===== src/rtl/ans_stage_combiner.sv =====
// Aligns four sign-magnitude stage corrections, sums them and saturates the result to OUT_W bits.
// Latency: 3 clocks from in_vld to out_vld; accepts a new sample every cycle. Build option: ANS_STAGE_COMBINER_SATCNT_EN.
// Backpressure: none; the output driver must accept every out_vld strobe.
module ans_stage_combiner #(
    parameter int NIN   = 4,
    parameter int DLY0  = 3,
    parameter int DLY1  = 2,
    parameter int DLY2  = 1,
    parameter int DLY3  = 0,
    parameter int OUT_W = 16
) (
    input  logic             clk,
    input  logic             rst,
    input  logic             in_vld,
    input  logic [15:0]      C0,
    input  logic [15:0]      C1,
    input  logic [15:0]      C2,
    input  logic [15:0]      C3,
    input  logic             Csgn0,
    input  logic             Csgn1,
    input  logic             Csgn2,
    input  logic             Csgn3,
    output logic [OUT_W-1:0] sum,
    output logic             out_vld,
    output logic             sat,
    output logic             primed
`ifdef ANS_STAGE_COMBINER_SATCNT_EN
    ,
    input  logic             sat_clr,
    output logic [15:0]      sat_cnt
`endif
);

    localparam int M01  = (DLY0 > DLY1) ? DLY0 : DLY1;
    localparam int M23  = (DLY2 > DLY3) ? DLY2 : DLY3;
    localparam int MAXD = (M01 > M23) ? M01 : M23;
    localparam logic [3:0] MAXD4 = 4'(MAXD);
    localparam int MAXI = (1 << (OUT_W - 1)) - 1;
    localparam int MINI = -(1 << (OUT_W - 1));
    localparam logic [OUT_W-1:0] MAXW = {1'b0, {(OUT_W - 1){1'b1}}};
    localparam logic [OUT_W-1:0] MINW = {1'b1, {(OUT_W - 1){1'b0}}};

    logic        [15:0] mag  [NIN];
    logic               sgn  [NIN];
    logic signed [16:0] term [NIN];
    logic signed [16:0] tap  [NIN];
    logic signed [16:0] t    [NIN];
    logic signed [17:0] p01, p23;
    logic signed [18:0] full;
    logic signed [31:0] full_ext;
    logic               clip_hi, clip_lo;
    logic [OUT_W-1:0]   clipped;
    logic [3:0]         pcnt;
    logic               take, v1, v2;

    assign mag[0] = C0;
    assign mag[1] = C1;
    assign mag[2] = C2;
    assign mag[3] = C3;
    assign sgn[0] = Csgn0;
    assign sgn[1] = Csgn1;
    assign sgn[2] = Csgn2;
    assign sgn[3] = Csgn3;

    // Negating a zero magnitude yields plain zero, so no -0 can escape.
    always_comb begin
        for (int i = 0; i < NIN; i++) begin
            term[i] = $signed({1'b0, mag[i]});
            if (sgn[i]) term[i] = -term[i];
        end
    end

    for (genvar gi = 0; gi < NIN; gi++) begin : g_dl
        localparam int D = (gi == 0) ? DLY0 : (gi == 1) ? DLY1 : (gi == 2) ? DLY2 : DLY3;
        if (D == 0) begin : g_nodly
            assign tap[gi] = term[gi];
        end else begin : g_dly
            logic signed [16:0] sr [D];
            always_ff @(posedge clk) begin
                if (rst) begin
                    for (int k = 0; k < D; k++) sr[k] <= '0;
                end else if (in_vld) begin
                    sr[0] <= term[gi];
                    for (int k = 1; k < D; k++) sr[k] <= sr[k-1];
                end
            end
            assign tap[gi] = sr[D-1];
        end
    end

    // A sample only produces output once every delay line holds real history.
    assign take = in_vld && (pcnt == MAXD4);

    always_ff @(posedge clk) begin
        if (rst) begin
            pcnt <= '0;
        end else if (in_vld && (pcnt != MAXD4)) begin
            pcnt <= pcnt + 4'd1;
        end
    end

    always_ff @(posedge clk) begin
        if (rst) begin
            for (int i = 0; i < NIN; i++) t[i] <= '0;
            p01 <= '0;
            p23 <= '0;
            v1  <= 1'b0;
            v2  <= 1'b0;
        end else begin
            if (in_vld) begin
                for (int i = 0; i < NIN; i++) t[i] <= tap[i];
            end
            p01 <= 18'(t[0]) + 18'(t[1]);
            p23 <= 18'(t[2]) + 18'(t[3]);
            v1  <= take;
            v2  <= v1;
        end
    end

    assign full     = 19'(p01) + 19'(p23);
    assign full_ext = 32'(full);
    assign clip_hi  = full_ext > MAXI;
    assign clip_lo  = full_ext < MINI;
    assign clipped  = clip_hi ? MAXW : (clip_lo ? MINW : full[OUT_W-1:0]);

    always_ff @(posedge clk) begin
        if (rst) begin
            sum     <= '0;
            out_vld <= 1'b0;
            sat     <= 1'b0;
            primed  <= 1'b0;
        end else begin
            out_vld <= v2;
            sat     <= v2 && (clip_hi || clip_lo);
            primed  <= primed || v2;
            if (v2) sum <= clipped;
        end
    end

`ifdef ANS_STAGE_COMBINER_SATCNT_EN
    always_ff @(posedge clk) begin
        if (rst || sat_clr) begin
            sat_cnt <= '0;
        end else if (v2 && (clip_hi || clip_lo) && (sat_cnt != 16'hFFFF)) begin
            sat_cnt <= sat_cnt + 16'd1;
        end
    end
`endif

endmodule


===== config.mk =====
export PLATFORM = asap7
export DESIGN_NAME = ans_stage_combiner
export DESIGN_NICKNAME = d
export VERILOG_FILES = /design/src/rtl/ans_stage_combiner.sv
export SDC_FILE = /design/constraint.sdc
export NUM_CORES = 1
export LEC_CHECK = 0
export BUFFER_PORTS_ARGS = -buffer_cell BUFx4_ASAP7_75t_R
export CAP_MARGIN = 20
export CORE_ASPECT_RATIO = 1.2
export CORE_MARGIN = 1
export CORE_UTILIZATION = 39
export CORNER = BC
export DETAILED_ROUTE_END_ITERATION = 8
export PLACE_DENSITY = 0.61
export SLEW_MARGIN = 20
export SYNTH_ARGS = -nofsm -noshare
export SYNTH_HDL_FRONTEND = slang
export SYNTH_SLANG_ARGS = --single-unit
export TNS_END_PERCENT = 1

===== constraint.sdc =====
# times in ps, capacitances in fF
create_clock -name clk -period 340 [get_ports clk]
set_clock_uncertainty 15 [all_clocks]
set_input_delay 68 -clock clk [delete_from_list [all_inputs] [get_ports clk]]
set_output_delay 68 -clock clk [all_outputs]
set_load 5 [all_outputs]

===== asap7_excerpts/config.mk =====
# Some lines of asap7/config.mk
# The design's config.mk overrides what is set with ?=.
export DONT_USE_CELLS          = *x1p*_ASAP7* *xp*_ASAP7*
export DONT_USE_CELLS          += SDF* ICG*
export IO_PLACER_H             ?= M4
export IO_PLACER_V             ?= M5
export PLACE_DENSITY ?= 0.60
export MIN_ROUTING_LAYER       ?= M2
export MIN_CLK_ROUTING_LAYER   ?= M4
export MAX_ROUTING_LAYER       ?= M7

===== asap7_excerpts/tech.lef =====
# Some lines of asap7/lef/asap7_tech_1x_201209.lef
LAYER M1
  TYPE ROUTING ;
  DIRECTION VERTICAL ;
  PITCH 0.036 ;
  WIDTH 0.018 ;
END M1
LAYER M2
  TYPE ROUTING ;
  DIRECTION HORIZONTAL ;
  WIDTH 0.018 ;
  PITCH 0.045 0.036 ;
END M2
LAYER M3
  TYPE ROUTING ;
  DIRECTION VERTICAL ;
  PITCH 0.036 ;
  WIDTH 0.018 ;
END M3
LAYER M4
  TYPE ROUTING ;
  DIRECTION HORIZONTAL ;
  PITCH 0.048 ;
  WIDTH 0.024 ;
END M4
LAYER M5
  TYPE ROUTING ;
  DIRECTION VERTICAL ;
  PITCH 0.048 ;
  WIDTH 0.024 ;
END M5
LAYER M6
  TYPE ROUTING ;
  DIRECTION HORIZONTAL ;
  PITCH 0.064 ;
  WIDTH 0.032 ;
END M6
LAYER M7
  TYPE ROUTING ;
  DIRECTION VERTICAL ;
  PITCH 0.064 ;
  WIDTH 0.032 ;
  TYPE ROUTING ;
  DIRECTION VERTICAL ;
END M7
# Some lines of asap7/lef/asap7sc7p5t_28_R_1x_220121a.lef
SITE asap7sc7p5t
  CLASS CORE ;
  SIZE 0.054 BY 0.270 ;
END asap7sc7p5t

===== asap7_excerpts/setRC.tcl =====
# Some lines of asap7/setRC.tcl
# kohm/um and fF/um, for estimates until the routed wires are extracted.
set_layer_rc -layer M2 -resistance 4.62311E-02 -capacitance 1.84542E-01
set_layer_rc -layer M3 -resistance 3.63251E-02 -capacitance 1.53955E-01
set_layer_rc -layer M4 -resistance 2.03083E-02 -capacitance 1.89434E-01
set_layer_rc -layer M5 -resistance 1.93005E-02 -capacitance 1.71593E-01
set_layer_rc -layer M6 -resistance 1.18619E-02 -capacitance 1.76146E-01
set_layer_rc -layer M7 -resistance 1.25311E-02 -capacitance 1.47030E-01
set_wire_rc -signal -resistance 3.23151E-02 -capacitance 1.73323E-01
set_wire_rc -clock -resistance 5.13971E-02 -capacitance 1.44549E-01

===== asap7_excerpts/cells.lib =====
/* Excerpt of the cell library that the flow read, with its values unchanged. It holds, for a
   selection of cell families, the type with the most instances after synthesis of run 1. It also
   covers part of the worst setup path after synthesis of run 1. Delay tables are given for some
   arcs of that path. All files have the units and conditions of the first. Other cells, attributes
   and tables are omitted. */
/* asap7/lib/NLDM/asap7sc7p5t_INVBUF_RVT_FF_nldm_220122.lib.gz */
library (asap7sc7p5t_INVBUF_RVT_FF_nldm_211120) {
  delay_model : table_lookup;
  capacitive_load_unit (1,ff);
  leakage_power_unit : "1pW";
  time_unit : "1ps";
  voltage_unit : "1V";
  nom_temperature : 0;
  nom_voltage : 0.77;
  operating_conditions (PVT_0P77V_0C) {
    process : 1;
    temperature : 0;
    voltage : 0.77;
  }
  lu_table_template (delay_template_7x7_x1) {
    variable_1 : input_net_transition;
    variable_2 : total_output_net_capacitance;
  }
  cell (BUFx6f_ASAP7_75t_R) {
    area : 0.1458;
    pin (Y) {
      direction : output;
      function : "A";
      timing () {
        related_pin : "A";
        timing_sense : positive_unate;
        timing_type : combinational;
        cell_fall (delay_template_7x7_x1) {
          index_1 ("5, 10, 20, 40, 80, 160, 320");
          index_2 ("2.88, 5.76, 11.52, 23.04, 46.08, 92.16, 184.32");
          values ( \
            "11.6621, 13.293, 16.0337, 20.8956, 30.1405, 48.369, 84.7359", \
            "13.3651, 14.9841, 17.745, 22.5971, 31.841, 50.0699, 86.4332", \
            "16.4406, 18.0847, 20.795, 25.6444, 34.9128, 53.1437, 89.5148", \
            "20.8547, 22.59, 25.426, 30.38, 39.6808, 57.9089, 94.2168", \
            "27.0463, 28.9333, 31.9833, 37.1106, 46.4456, 64.7215, 101.006", \
            "35.7222, 37.8226, 41.1084, 46.4533, 55.8543, 74.0139, 110.301", \
            "48.2373, 50.5824, 54.2681, 60.1279, 69.7688, 87.9994, 124.265" \
          );
        }
      }
    }
    pin (A) {
      direction : input;
      capacitance : 1.33316;
      rise_capacitance : 1.33316;
      fall_capacitance : 1.32962;
    }
  }
}
/* asap7/lib/NLDM/asap7sc7p5t_OA_RVT_FF_nldm_211120.lib.gz */
library (asap7sc7p5t_OA_RVT_FF_nldm_211120) {
  cell (OA211x2_ASAP7_75t_R) {
    area : 0.11664;
    leakage_power () {
      value : 109.87;
    }
    pin (Y) {
      direction : output;
      function : "(A1 * B * C) + (A2 * B * C)";
    }
    pin (A1) {
      direction : input;
      capacitance : 0.541166;
      rise_capacitance : 0.536639;
      fall_capacitance : 0.541166;
    }
    pin (A2) {
      direction : input;
      capacitance : 0.570419;
      rise_capacitance : 0.570067;
      fall_capacitance : 0.570419;
    }
    pin (B) {
      direction : input;
      capacitance : 0.437017;
      rise_capacitance : 0.437017;
      fall_capacitance : 0.430291;
    }
    pin (C) {
      direction : input;
      capacitance : 0.447261;
      rise_capacitance : 0.447261;
      fall_capacitance : 0.439142;
    }
  }
}
/* asap7/lib/NLDM/asap7sc7p5t_SIMPLE_RVT_FF_nldm_211120.lib.gz */
library (asap7sc7p5t_SIMPLE_RVT_FF_nldm_250407) {
  lu_table_template (delay_template_7x7) {
    variable_1 : input_net_transition;
    variable_2 : total_output_net_capacitance;
  }
  cell (NAND2x1_ASAP7_75t_R) {
    area : 0.08748;
    cell_leakage_power : 73.0228;
    leakage_power () {
      value : 73.0228;
    }
    pin (Y) {
      direction : output;
      function : "(!A) + (!B)";
    }
    pin (A) {
      direction : input;
      capacitance : 1.07898;
      rise_capacitance : 1.07898;
      fall_capacitance : 1.04531;
    }
    pin (B) {
      direction : input;
      capacitance : 1.08055;
      rise_capacitance : 1.07894;
      fall_capacitance : 1.08055;
    }
  }
  cell (OR5x1_ASAP7_75t_R) {
    area : 0.11664;
    pin (Y) {
      direction : output;
      function : "(A) + (B) + (C) + (D) + (E)";
      timing () {
        related_pin : "A";
        timing_sense : positive_unate;
        timing_type : combinational;
        cell_fall (delay_template_7x7) {
          index_1 ("5, 10, 20, 40, 80, 160, 320");
          index_2 ("0.72, 1.44, 2.88, 5.76, 11.52, 23.04, 46.08");
          values ( \
            "24.8194, 27.9999, 33.1568, 41.6579, 56.3827, 83.6684, 137.092", \
            "25.8202, 29.002, 34.1527, 42.6577, 57.3906, 84.6676, 138.089", \
            "28.3299, 31.511, 36.6507, 45.1517, 59.8698, 87.1713, 140.596", \
            "33.325, 36.5633, 41.723, 50.2192, 64.9971, 92.2677, 145.692", \
            "40.8286, 43.9722, 49.1674, 57.8134, 72.8704, 100.342, 153.745", \
            "52.126, 55.4229, 60.6812, 69.2225, 84.1494, 111.89, 165.642", \
            "69.5679, 73.1669, 78.7508, 87.554, 102.501, 129.991, 183.79" \
          );
        }
      }
    }
    pin (A) {
      direction : input;
      capacitance : 0.56734;
      rise_capacitance : 0.56734;
      fall_capacitance : 0.565436;
    }
    pin (B) {
      direction : input;
      capacitance : 0.522478;
      rise_capacitance : 0.511084;
      fall_capacitance : 0.522478;
    }
    pin (C) {
      direction : input;
      capacitance : 0.520474;
      rise_capacitance : 0.508527;
      fall_capacitance : 0.520474;
    }
    pin (D) {
      direction : input;
      capacitance : 0.52088;
      rise_capacitance : 0.508005;
      fall_capacitance : 0.52088;
    }
    pin (E) {
      direction : input;
      capacitance : 0.561649;
      rise_capacitance : 0.547954;
      fall_capacitance : 0.561649;
    }
  }
  cell (XOR2x2_ASAP7_75t_R) {
    area : 0.16038;
    pin (Y) {
      direction : output;
      function : "(A * !B) + (!A * B)";
      timing () {
        related_pin : "B";
        timing_sense : non_unate;
        timing_type : combinational;
        cell_rise (delay_template_7x7) {
          index_1 ("5, 10, 20, 40, 80, 160, 320");
          index_2 ("1.44, 2.88, 5.76, 11.52, 23.04, 46.08, 92.16");
          values ( \
            "23.7563, 26.3745, 30.8549, 38.8895, 54.2573, 84.6917, 145.422", \
            "25.3921, 28.0178, 32.4869, 40.5247, 55.8974, 86.3347, 147.082", \
            "28.3523, 30.9757, 35.4471, 43.4804, 58.8523, 89.293, 150.045", \
            "32.7811, 35.3928, 39.8584, 47.8967, 63.2699, 93.7107, 154.458", \
            "39.2371, 41.8523, 46.3264, 54.3679, 69.7531, 100.177, 160.907", \
            "48.7828, 51.403, 55.8866, 63.9474, 79.327, 109.777, 170.522", \
            "63.5591, 66.2051, 70.6985, 78.7952, 94.2042, 124.651, 185.44" \
          );
        }
      }
    }
    pin (A) {
      direction : input;
      capacitance : 0.995826;
      rise_capacitance : 0.918719;
      fall_capacitance : 0.995826;
    }
    pin (B) {
      direction : input;
      capacitance : 1.08174;
      rise_capacitance : 1.08174;
      fall_capacitance : 1.0752;
    }
  }
}
/* asap7/lib/NLDM/asap7sc7p5t_SEQ_RVT_FF_nldm_220123.lib */
library (asap7sc7p5t_SEQ_RVT_FF_nldm_220123) {
  cell (DFFHQNx1_ASAP7_75t_R) {
    area : 0.2916;
    leakage_power () {
      value : 150.698;
    }
    pin (QN) {
      direction : output;
      function : "IQN";
    }
    pin (CLK) {
      direction : input;
      capacitance : 0.52201;
      rise_capacitance : 0.517449;
      fall_capacitance : 0.52201;
    }
    pin (D) {
      direction : input;
      capacitance : 0.62135;
      rise_capacitance : 0.62135;
      fall_capacitance : 0.619256;
    }
    ff (IQN,IQNN) {
      clocked_on : "CLK";
      next_state : "!D";
    }
  }
}

; The excerpt's cells in the synthesized netlist of run 1
[synth_cells_by_type]
columns = lib_cell, count, area_um2
row1 = DFFHQNx1, 231, 67.360
row2 = NAND2x1, 183, 16.009
row3 = OA211x2, 153, 17.846
row4 = XOR2x2, 44, 7.057
row5 = OR5x1, 7, 0.816
row6 = BUFx6f, 3, 0.437
row7 = types not in the excerpt (35), 673, 68.890
row8 = all cells, 1294, 178.415

; Worst setup path after synthesis of run 1, arc by arc
; Ideal clock, no wire load.
[synth_path_start]
kind = reg2reg
launch_clock_arrival_ps = 0.0
[synth_arcs]
columns = lib_cell, arc, edge_in_out, in_slew_ps, fanout, load_cap_fF, cell_delay_ps, out_arrival_ps
row1 = DFFHQNx1, CLK->QN, rise->rise, 0.0, 5, 4.10, 44.9, 44.9
row2 = XOR2x2, B->Y, rise->rise, 32.7, 5, 5.09, 37.2, 82.1
row3 = NAND2x1, B->Y, rise->fall, 19.8, 2, 1.29, 9.4, 91.5
row4 = OR3x1, C->Y, fall->fall, 12.2, 2, 1.22, 22.8, 114.3
row5 = OA211x2, A2->Y, fall->fall, 11.0, 3, 2.62, 26.2, 140.4
row6 = OR2x2, A->Y, fall->fall, 14.3, 1, 1.08, 18.1, 158.6
row7 = MAJx2, C->Y, fall->fall, 7.2, 1, 1.08, 19.4, 178.0
row8 = MAJx2, C->Y, fall->fall, 8.1, 1, 1.65, 20.7, 198.7
row9 = FAx1, CI->SN, fall->fall, 9.4, 2, 1.55, 38.0, 236.7
row10 = OR5x1, A->Y, fall->fall, 30.5, 3, 1.85, 35.6, 272.4
row11 = AO21x2, A2->Y, fall->fall, 17.5, 4, 2.98, 23.0, 295.3
row12 = BUFx6f, A->Y, fall->fall, 11.9, 10, 5.41, 15.4, 310.7
row13 = OA211x2, A1->Y, fall->fall, 8.1, 1, 0.62, 21.4, 332.1
[synth_capture]
arrival_ps = 332.1
required_ps = 314.9
slack_ps = -17.2

==> flow_summary.toml, run 1 <==
[status]
status = "complete, but fails checks"
violations = "negative setup slack"

[timing]
fin_hold_ws_ps = 9.71
slew_viol_final = 0
period_needed_ps = 350
tightest_slew_ps = 167
slew-limit-headroom = 0.477
setup_viol = 16
period_share = 1.03
fmax_mhz = 2860
hold_violations = 0
setup_ws_ps = -9.63
tns_ps = -90.6
rsz0062_at_grt = "true"

[clock_tree]
cts.clk_slew.worst_paths_ps = 15
insertion_delay_ps = 64
clk_path_buf_depth = 3
clock_sinks = 231
cts_tree = "built"
hold_buffers = 0
root_buffer = "BUFx8"
cts_htree_levels = 1
cts_buffers = 14

[cells_and_area]
areaGrowthSynthToFinish_pct = 11.5
diodes = 0
fin_nets = 1463
instances_no_fill = 1566
fillers = 2218
utilization = 0.439
drive_gt1_frac = 0.486
layout_commonest_cell = "DFFHQNx1"
layout_common_cells = "231 x DFFHQNx1, 182 x NAND2x1, 153 x OA211x2, 114 x INVx1, 98 x XNOR2x2"

[synthesis]
synth_fp_nets = 1371
synth_fa_ha_area_frac = 0.0319
synth_comb_area_leader = "compound AO/OA/AOI/OAI gates"
synth_cell_types = 41
ys.flop_type = "DFFHQNx1"
ys_ff_latch = 231
yosys_warnings = 1
synth_area_leader_cell = "DFFHQNx1"
syn_inst = 1294
yosysTopAreaCellShare = 0.378
syn_area_per_cell_um2 = 0.138
synth_simple_gate_area_share = 0.181
synth_compound_area_frac = 0.218
synthesis.area_um2 = 178
ys_top_cells_by_area = "DFFHQNx1 38%, OA211x2 10%, NAND2x1 9.0%, XNOR2x2 8.8%, XOR2x2 4.0%"
synth-async-reset-ratio = 0
synthXorXnorAreaFrac = 0.130
yosysSeqAreaShare = 0.378

[floorplanning]
die_y_um = 25.4
ioPinCount = 90
initial_core_util = 0.394
die_area_um2 = 547
die_w_um = 21.5
row_count = 86
core_um2 = 453

[critical_path]
required_ps = 383
cp_slowest_cell = "FAx1"
cp_max_fo = 7
crit_path_cell_trace = "OA22x2 -> AO221x1 -> AO22x2 -> OA211x2 -> OR2x2 -> MAJx2 -> MAJx2 -> FAx1 -> OR5x1 -> AO21x2 -> OA211x2"
criticalPathCategory = "reg2reg"
crit_family = "compound AO/OA/AOI/OAI gates"
worstPathArrival_ps = 392
endpoint_kind = "flop"
r2r_slack_ps = -10
crit_path_max_incr_delay_ps = 43
critPathLaunchType = "flop"
critPathBufInv = 0

[global_routing]
gr-total-overflow = 0
grt_use_m2 = 0.155
busiest_layer = "M2"
m4_usage = 0.0132
grt_max_degree = 106
grt_pass1_vias = 10100
grt_use_m3 = 0.135
grtUsageTotal = 0.0656
grt_pass1_wl_um = 4820

[routing]
first_pass_iters = 4
finalWirelength_um = 2940
via_per_inst = 6.83
vias = 10700
route.detailed.drc = 0
ant_nets = 0
wire_per_inst_um = 1.88
first_iter_violations = 283

[power_and_ir_drop]
power_density_nw_per_um2 = 12800
p_leak_nw = 136
p_seq_frac = 0.462
p_int_mw = 1.87
sw_frac_of_total = 0.269
power_frac_comb = 0.224
switching_power_uw = 687
ir_drop_mv = 5.17
pwr-share-clk = 0.314

[placed_design]
dp_hpwl_um = 2270
place_ws_ps = -14.0
place_inst = 1540
place.gp.congestion = 0.530
io_buffers = 89

[worst_hold_path]
holdCritPathClass = "in2reg"

[flow_run]
maxCapViolCount = 0
-- timing repair --
action / in CTS / in global routing
endpoints found under the setup margin: 15 / 17
setup buffers: 1 / 0
gates resized for setup: 2 / 0
pin swaps: 1 / 1
cloned: 1 / 0
-- metal layers --
layer  wire, um  vias to the layer above
M6            0                        0
M7            0                        -
M4          136                       57
M5           68                        0
M1            -                     4565
M2         1280                     5810
M3         1460                      267
-- Yosys cell counts, types with 2 or more instances --
library cell and number:
AND4x1 6, OAI21x1 10, AND2x2 65, OA21x2 55
OR3x1 29, OR4x1 9, AOI211x1 2, AO32x1 4
OAI22x1 39, OA222x2 3, OA211x2 153, FAx1 6
INVx1 116, BUFx2 73, NAND2x1 183, OR5x1 7
MAJx2 34, AO21x1 22, AO221x1 8, OA22x2 10
XOR2x2 44, AND3x1 7, NOR2x1 18, OR2x2 30
XNOR2x2 98, AOI21x1 11, DFFHQNx1 231, BUFx6f 3
NOR3x1 4, AOI22x1 2, XOR2x1 2
-- state kept, by name, indices dropped and copies added, names as in the netlist --
name           flops
sum               16
t                 68
primed             1
p23               18
pcnt               4
p01               18
sat                1
out_vld            1
v1                 1
v2                 1
g_dl.g_dly.sr    102
-- logic make-up after synthesis --
logic type / count (synthesis)
fa+ha+maj: 40
buf+inv: 194
flops: 231
simple gates: 360
xor+xnor: 144
compound gates: 325
-- power by group through the flow --
stage                     registers [mW]  clock network (mW)  logic (mW)
after floorplan                     1.21                   0       0.462
after global placement              1.21                   0       0.570
after detailed placement            1.21                   0       0.573
after CTS                           1.18               0.813       0.576
after global routing                1.18               0.843       0.600
final                               1.18               0.801       0.573
-- worst reg2reg max path, stage delays in order (launching register included) --
cell	delay, ps
DFFHQNx1	43
OA22x2	24
AO221x1	22
AO22x2	20
OA211x2	27
OR2x2	18
MAJx2	20
MAJx2	22
FAx1	43
OR5x1	39
AO21x2	27
OA211x2	26
-- through the flow --
step                      instance area [um^2]  power [mW]
after floorplan                            178        1.67
after global placement                     192        1.78
after detailed placement                   192        1.78
after CTS                                  199        2.57
after global routing                       199        2.63
final                                      199        2.55
-- layout make-up --
type	instances	area [um^2]	area share
Tap cell	172	5.02	0.0252
Multi-Input combinational cell	870	100	0.504
Sequential cell	231	67.4	0.339
Inverter	116	5.12	0.0257
Timing Repair Buffer	153	14.9	0.0750
Clock buffer	19	4.96	0.0249
Clock inverter	5	1.25	0.00631
-- worst paths after layout --
check | from | to | cells after the start
setup / recovery | p23[8]$_SDFF_PP0_ | sum[4]$_SDFFE_PP0P_ | 11
hold / removal | rst | p23[16]$_SDFF_PP0_ | 2
setup reg to reg | p23[8]$_SDFF_PP0_ | sum[4]$_SDFFE_PP0P_ | 11
hold reg to reg | primed$_SDFF_PP0_ | primed$_SDFF_PP0_ | 1
Power figures use the tool's default switching activity.
==> run 2: changes to the inputs <==
--- a/config.mk
+++ b/config.mk
@@ -7,12 +7,13 @@
 export LEC_CHECK = 0
 export BUFFER_PORTS_ARGS = -buffer_cell BUFx4_ASAP7_75t_R
 export CAP_MARGIN = 20
-export CORE_ASPECT_RATIO = 1.2
+export CORE_ASPECT_RATIO = 1.1
 export CORE_MARGIN = 1
 export CORE_UTILIZATION = 39
 export CORNER = BC
 export DETAILED_ROUTE_END_ITERATION = 8
 export PLACE_DENSITY = 0.61
+export REMOVE_ABC_BUFFERS = 1
 export SLEW_MARGIN = 20
 export SYNTH_ARGS = -nofsm -noshare
 export SYNTH_HDL_FRONTEND = slang
==> run 2 against run 1 <==
The run still ends with negative setup slack unresolved. Cell count decreased by 0.51%. Hold slack improved by 4.1 ps. Flip-flop and latch count unchanged. Critical endpoint is now sum[0]$_SDFFE_PP0P_. Largest power group unchanged.
==> flow_summary.toml, run 2 (same netlist as run 1, synthesis figures left out) <==
[cells_and_area]
fillers = 2216
multiInputGateArea_um2 = 100
drive_gt1_frac = 0.486
areaGrowthSynthToFinish_pct = 11.8
utilization = 0.443
ff_latch_area_um2 = 67.4
layout_common_cells = "231 x DFFHQNx1, 182 x NAND2x1, 153 x OA211x2, 114 x INVx1, 98 x XNOR2x2"
largest_registers = "g_dl.g_dly.sr (102), t (68)"
fin_nets = 1463
layout_commonest_cell = "DFFHQNx1"
largest-register = "g_dl.g_dly.sr"
instances_no_fill = 1558
largest_reg_flops = 102
diodes = 0

[power_and_ir_drop]
power_density_nw_per_um2 = 13200
p_leak_nw = 137
ir_drop_mv = 5.24
power_mw = 2.64

[worst_hold_path]
holdCritPathClass = "in2reg"

[status]
status = "complete, but fails checks"
violations = "negative setup slack"

[clock_tree]
root_buffer = "BUFx8"
cts.clk_slew.worst_paths_ps = 18
cts_htree_levels = 1
cts_tree = "built"
clk_path_buf_depth = 3
hold_buffers = 0
insertion_delay_ps = 65
clock_sinks = 231
cts_buffers = 14

[floorplanning]
row_count = 82
die_area_um2 = 547
core_um2 = 451
ioPinCount = 90
initial_core_util = 0.396
die_w_um = 22.4
die_y_um = 24.4

[timing]
period_needed_ps = 347
slew_viol_final = 0
rsz0062_at_grt = "true"
period_share = 1.02
fmax_mhz = 2890
hold_violations = 0
setup_ws_ps = -6.58
slew-limit-headroom = 0.528
tightest_slew_ps = 151
setup_viol = 16

[critical_path]
worstPathArrival_ps = 391
cp_max_fo = 7
required_ps = 384
endpoint_kind = "flop"
critPathLaunchType = "flop"
criticalPathCategory = "reg2reg"

[global_routing]
grt_pass1_wl_um = 4830
grt_pass1_vias = 10300
grt_max_degree = 83
grtUsageTotal = 0.0653
gr-total-overflow = 0

[routing]
vias = 10900
first_pass_iters = 4
route.detailed.drc = 0
via_per_inst = 7.00
wire_per_inst_um = 1.92
ant_nets = 0
first_iter_violations = 235
finalWirelength_um = 3000

[placed_design]
place.gp.congestion = 0.541
place_inst = 1531
io_buffers = 89
dp_hpwl_um = 2250

[flow_run]
maxCapViolCount = 0
## run 2: timing repair
action,4_1_cts,5_1_grt
pin swaps,5,10
gates resized for setup,2,1
setup buffers,1,1
setup endpoints to repair,16,17
gates cloned,1,0
## run 2: final timing paths
check                    start                                   end  slack [ps]  depth (start not counted)
max reg2reg  p23[8]$_SDFF_PP0_                   sum[0]$_SDFFE_PP0P_          -7                         11
min reg2reg      v1$_SDFF_PP0_                         v2$_SDFF_PP0_          17                          1
max          p23[8]$_SDFF_PP0_                   sum[0]$_SDFFE_PP0P_          -7                         11
min                      C1[9]  g_dl[1].g_dly.sr[0][9]$_SDFFCE_PN0P_          14                          3
## run 2: where the power goes
part / switching (mW) / internal (mW)
clock network: 0.386 / 0.501
logic: 0.236 / 0.337
registers: 0.0667 / 1.11
## run 2: critical path, stage by stage, from the launching register on
cell	delay [ps]
DFFHQNx1	46
OA22x2	24
AO221x1	22
AO22x2	20
OA211x2	27
OR2x2	18
MAJx2	20
MAJx2	21
FAx1	41
OR5x1	39
AO21x2	27
OA211x2	24
## run 2: through the flow
stage	hold slack (ps)	TNS, ps	instance area, um^2	worst slack [ps]
finish	13.9	-75.5	199	-6.58
global route	12.4	-216	199	-14.7
CTS	13.5	-125	199	-9.71
detailed placement	19.5	-224	192	-17.3
global placement	20.0	-181	192	-14.5
floorplan	17.4	-21625	172	-296
## run 2: metal layers
metal | vias to the layer above | wire length (um) | global-route usage
M3 | 272 | 1450 | 0.135
M6 | 0 | 0 | 0
M2 | 5995 | 1310 | 0.154
M5 | 0 | 83 | 0.0136
M7 | - | 0 | 0
M1 | 4566 | - | -
M4 | 74 | 150 | 0.0132
## run 2: layout make-up
class / count / area share
clock buffer: 20 / 0.0295
tap: 164 / 0.0240
inverter: 116 / 0.0257
multi-input combinational: 870 / 0.503
sequential: 231 / 0.338
clock inverter: 4 / 0.00431
timing repair buffer: 153 / 0.0762
==> run 3: changes to the inputs <==
--- a/config.mk
+++ b/config.mk
@@ -11,6 +11,7 @@
 export CORE_MARGIN = 1
 export CORE_UTILIZATION = 39
 export CORNER = BC
+export CTS_BUF_LIST = BUFx4_ASAP7_75t_R BUFx8_ASAP7_75t_R BUFx16f_ASAP7_75t_R
 export DETAILED_ROUTE_END_ITERATION = 8
 export PLACE_DENSITY = 0.61
 export REMOVE_ABC_BUFFERS = 1
==> run 3 against run 2 <==
The flow still finishes with violations (negative setup slack). Core utilization shrank 0.058 points. Flip-flop and latch count is the same. Non-clock buffer count is the same. First-iteration DRC count grew 7.7%. Register-to-register slack is essentially flat. Final area shrank 0.13%. Worst setup slack lost 0.51 ps. Clock power shrank 3.4%. Via count grew 0.50%. Global-route usage is essentially flat. Critical path type unchanged. Highest routed layer unchanged.
==> flow_summary.toml, run 3 (same netlist as run 1, synthesis figures left out) <==
[global_routing]
grtUsageTotal = 0.0654
grt_pass1_wl_um = 4830
gr-total-overflow = 0
grt_pass1_vias = 10300
grt_max_degree = 83

[cells_and_area]
layout_common_cells = "231 x DFFHQNx1, 182 x NAND2x1, 153 x OA211x2, 114 x INVx1, 98 x XNOR2x2"
instances_no_fill = 1558
largest-register = "g_dl.g_dly.sr"
fin_nets = 1463
layout_commonest_cell = "DFFHQNx1"
utilization = 0.442
largest_registers = "g_dl.g_dly.sr (102), t (68)"
fillers = 2215
largest_reg_flops = 102
final_cell_area_um2 = 199
areaGrowthSynthToFinish_pct = 11.6
drive_gt1_frac = 0.486
diodes = 0

[routing]
first_iter_violations = 253
wire_per_inst_um = 1.92
first_pass_iters = 4
vias = 11000
via_per_inst = 7.04
finalWirelength_um = 3000
route.detailed.drc = 0
ant_nets = 0

[critical_path]
crit_path_cell_trace = "OA22x2 -> AO221x1 -> AO22x2 -> OA211x2 -> OR2x2 -> MAJx2 -> MAJx2 -> FAx1 -> OR5x1 -> AO21x2 -> OA211x2"
required_ps = 384
cp_max_fo = 7
crit_path_max_incr_delay_ps = 46
endpoint_kind = "flop"
cp_slowest_cell = "DFFHQNx1"
worstPathArrival_ps = 391
critPathBufInv = 0
crit_family = "compound AO/OA/AOI/OAI gates"
critPathLaunchType = "flop"
criticalPathCategory = "reg2reg"

[timing]
slew-limit-headroom = 0.470
setup_ws_ps = -7.09
hold_violations = 0
fin_hold_ws_ps = 13.7
period_needed_ps = 347
tightest_slew_ps = 170
setup_viol = 16
slew_viol_final = 0
period_share = 1.02
fmax_mhz = 2880
tns_ps = -76.5
rsz0062_at_grt = "true"

[placed_design]
place_inst = 1531
place_ws_ps = -17.3
dp_hpwl_um = 2250
place.gp.congestion = 0.541
io_buffers = 89
placement.cell_area_um2 = 192

[power_and_ir_drop]
ir_drop_mv = 4.87
p_seq_frac = 0.452
sw_frac_of_total = 0.264
power_frac_comb = 0.220
pwr-share-clk = 0.329
switching_power_uw = 688
p_int_mw = 1.92
power_density_nw_per_um2 = 13100
power_mw = 2.61
p_leak_nw = 137

[clock_tree]
clk_path_buf_depth = 3
insertion_delay_ps = 65
cts_buffers = 14
cts_htree_levels = 1
cts_tree = "built"
clock_sinks = 231
root_buffer = "BUFx8"
cts.clk_slew.worst_paths_ps = 19

[floorplanning]
ioPinCount = 90
core_um2 = 451
die_w_um = 22.4
die_area_um2 = 547
row_count = 82
die_y_um = 24.4
initial_core_util = 0.396

[status]
status = "complete, but fails checks"
violations = "negative setup slack"

[worst_hold_path]
holdCritPathClass = "in2reg"

[flow_run]
maxCapViolCount = 0
run 3: metal layers:
| metal | global-route usage | vias up | routed length, um |
|---|---|---|---|
| M7 | 0 | - | 0 |
| M6 | 0 | 0 | 0 |
| M5 | 0.0138 | 0 | 84 |
| M4 | 0.0132 | 73 | 146 |
| M3 | 0.135 | 269 | 1460 |
| M2 | 0.155 | 6055 | 1310 |
| M1 | - | 4565 | - |
run 3: layout make-up:
cell class              instances  area (um^2)  share of cell area
clock buffers                  20         5.61              0.0282
clock inverters                 4        0.860             0.00432
inverters                     116         5.12              0.0257
multi-input cells             870          100               0.503
flip-flops and latches        231         67.4               0.338
well taps                     164         4.78              0.0240
repair buffers                153         15.2              0.0763
run 3: power groups by stage:
stage                     clock, mW  combinational, mW  sequential, mW
after floorplan                   0              0.455            1.21
after global placement            0              0.568            1.21
after detailed placement          0              0.571            1.21
after CTS                     0.867              0.575            1.18
after global routing          0.896              0.599            1.18
final                         0.857              0.574            1.18
run 3: repair_timing:
action                                 4_1_cts  5_1_grt
pin swaps                                    5        9
resized for setup                            2        1
cloned                                       1        0
hold buffers                                 0        0
endpoints found under the hold margin        0        0
setup buffers                                1        1
setup endpoints to repair                   16       16
run 3: path summary, 6_finish.rpt:
| check | startpoint | endpoint | slack (ps) | cells past startpoint |
|---|---|---|---|---|
| min | C1[9] | g_dl[1].g_dly.sr[0][9]$_SDFFCE_PN0P_ | 14 | 3 |
| max reg2reg | p23[8]$_SDFF_PP0_ | sum[2]$_SDFFE_PP0P_ | -7 | 11 |
| min reg2reg | v1$_SDFF_PP0_ | v2$_SDFF_PP0_ | 17 | 1 |
| max | p23[8]$_SDFF_PP0_ | sum[2]$_SDFFE_PP0P_ | -7 | 11 |
run 3: worst register-to-register path, delay by kind of cell (launching register included):
family | cells | stage delay [ps]
compound gates | 6 | 145
fa+ha+maj | 3 | 81
flops | 1 | 46
simple gates | 2 | 57
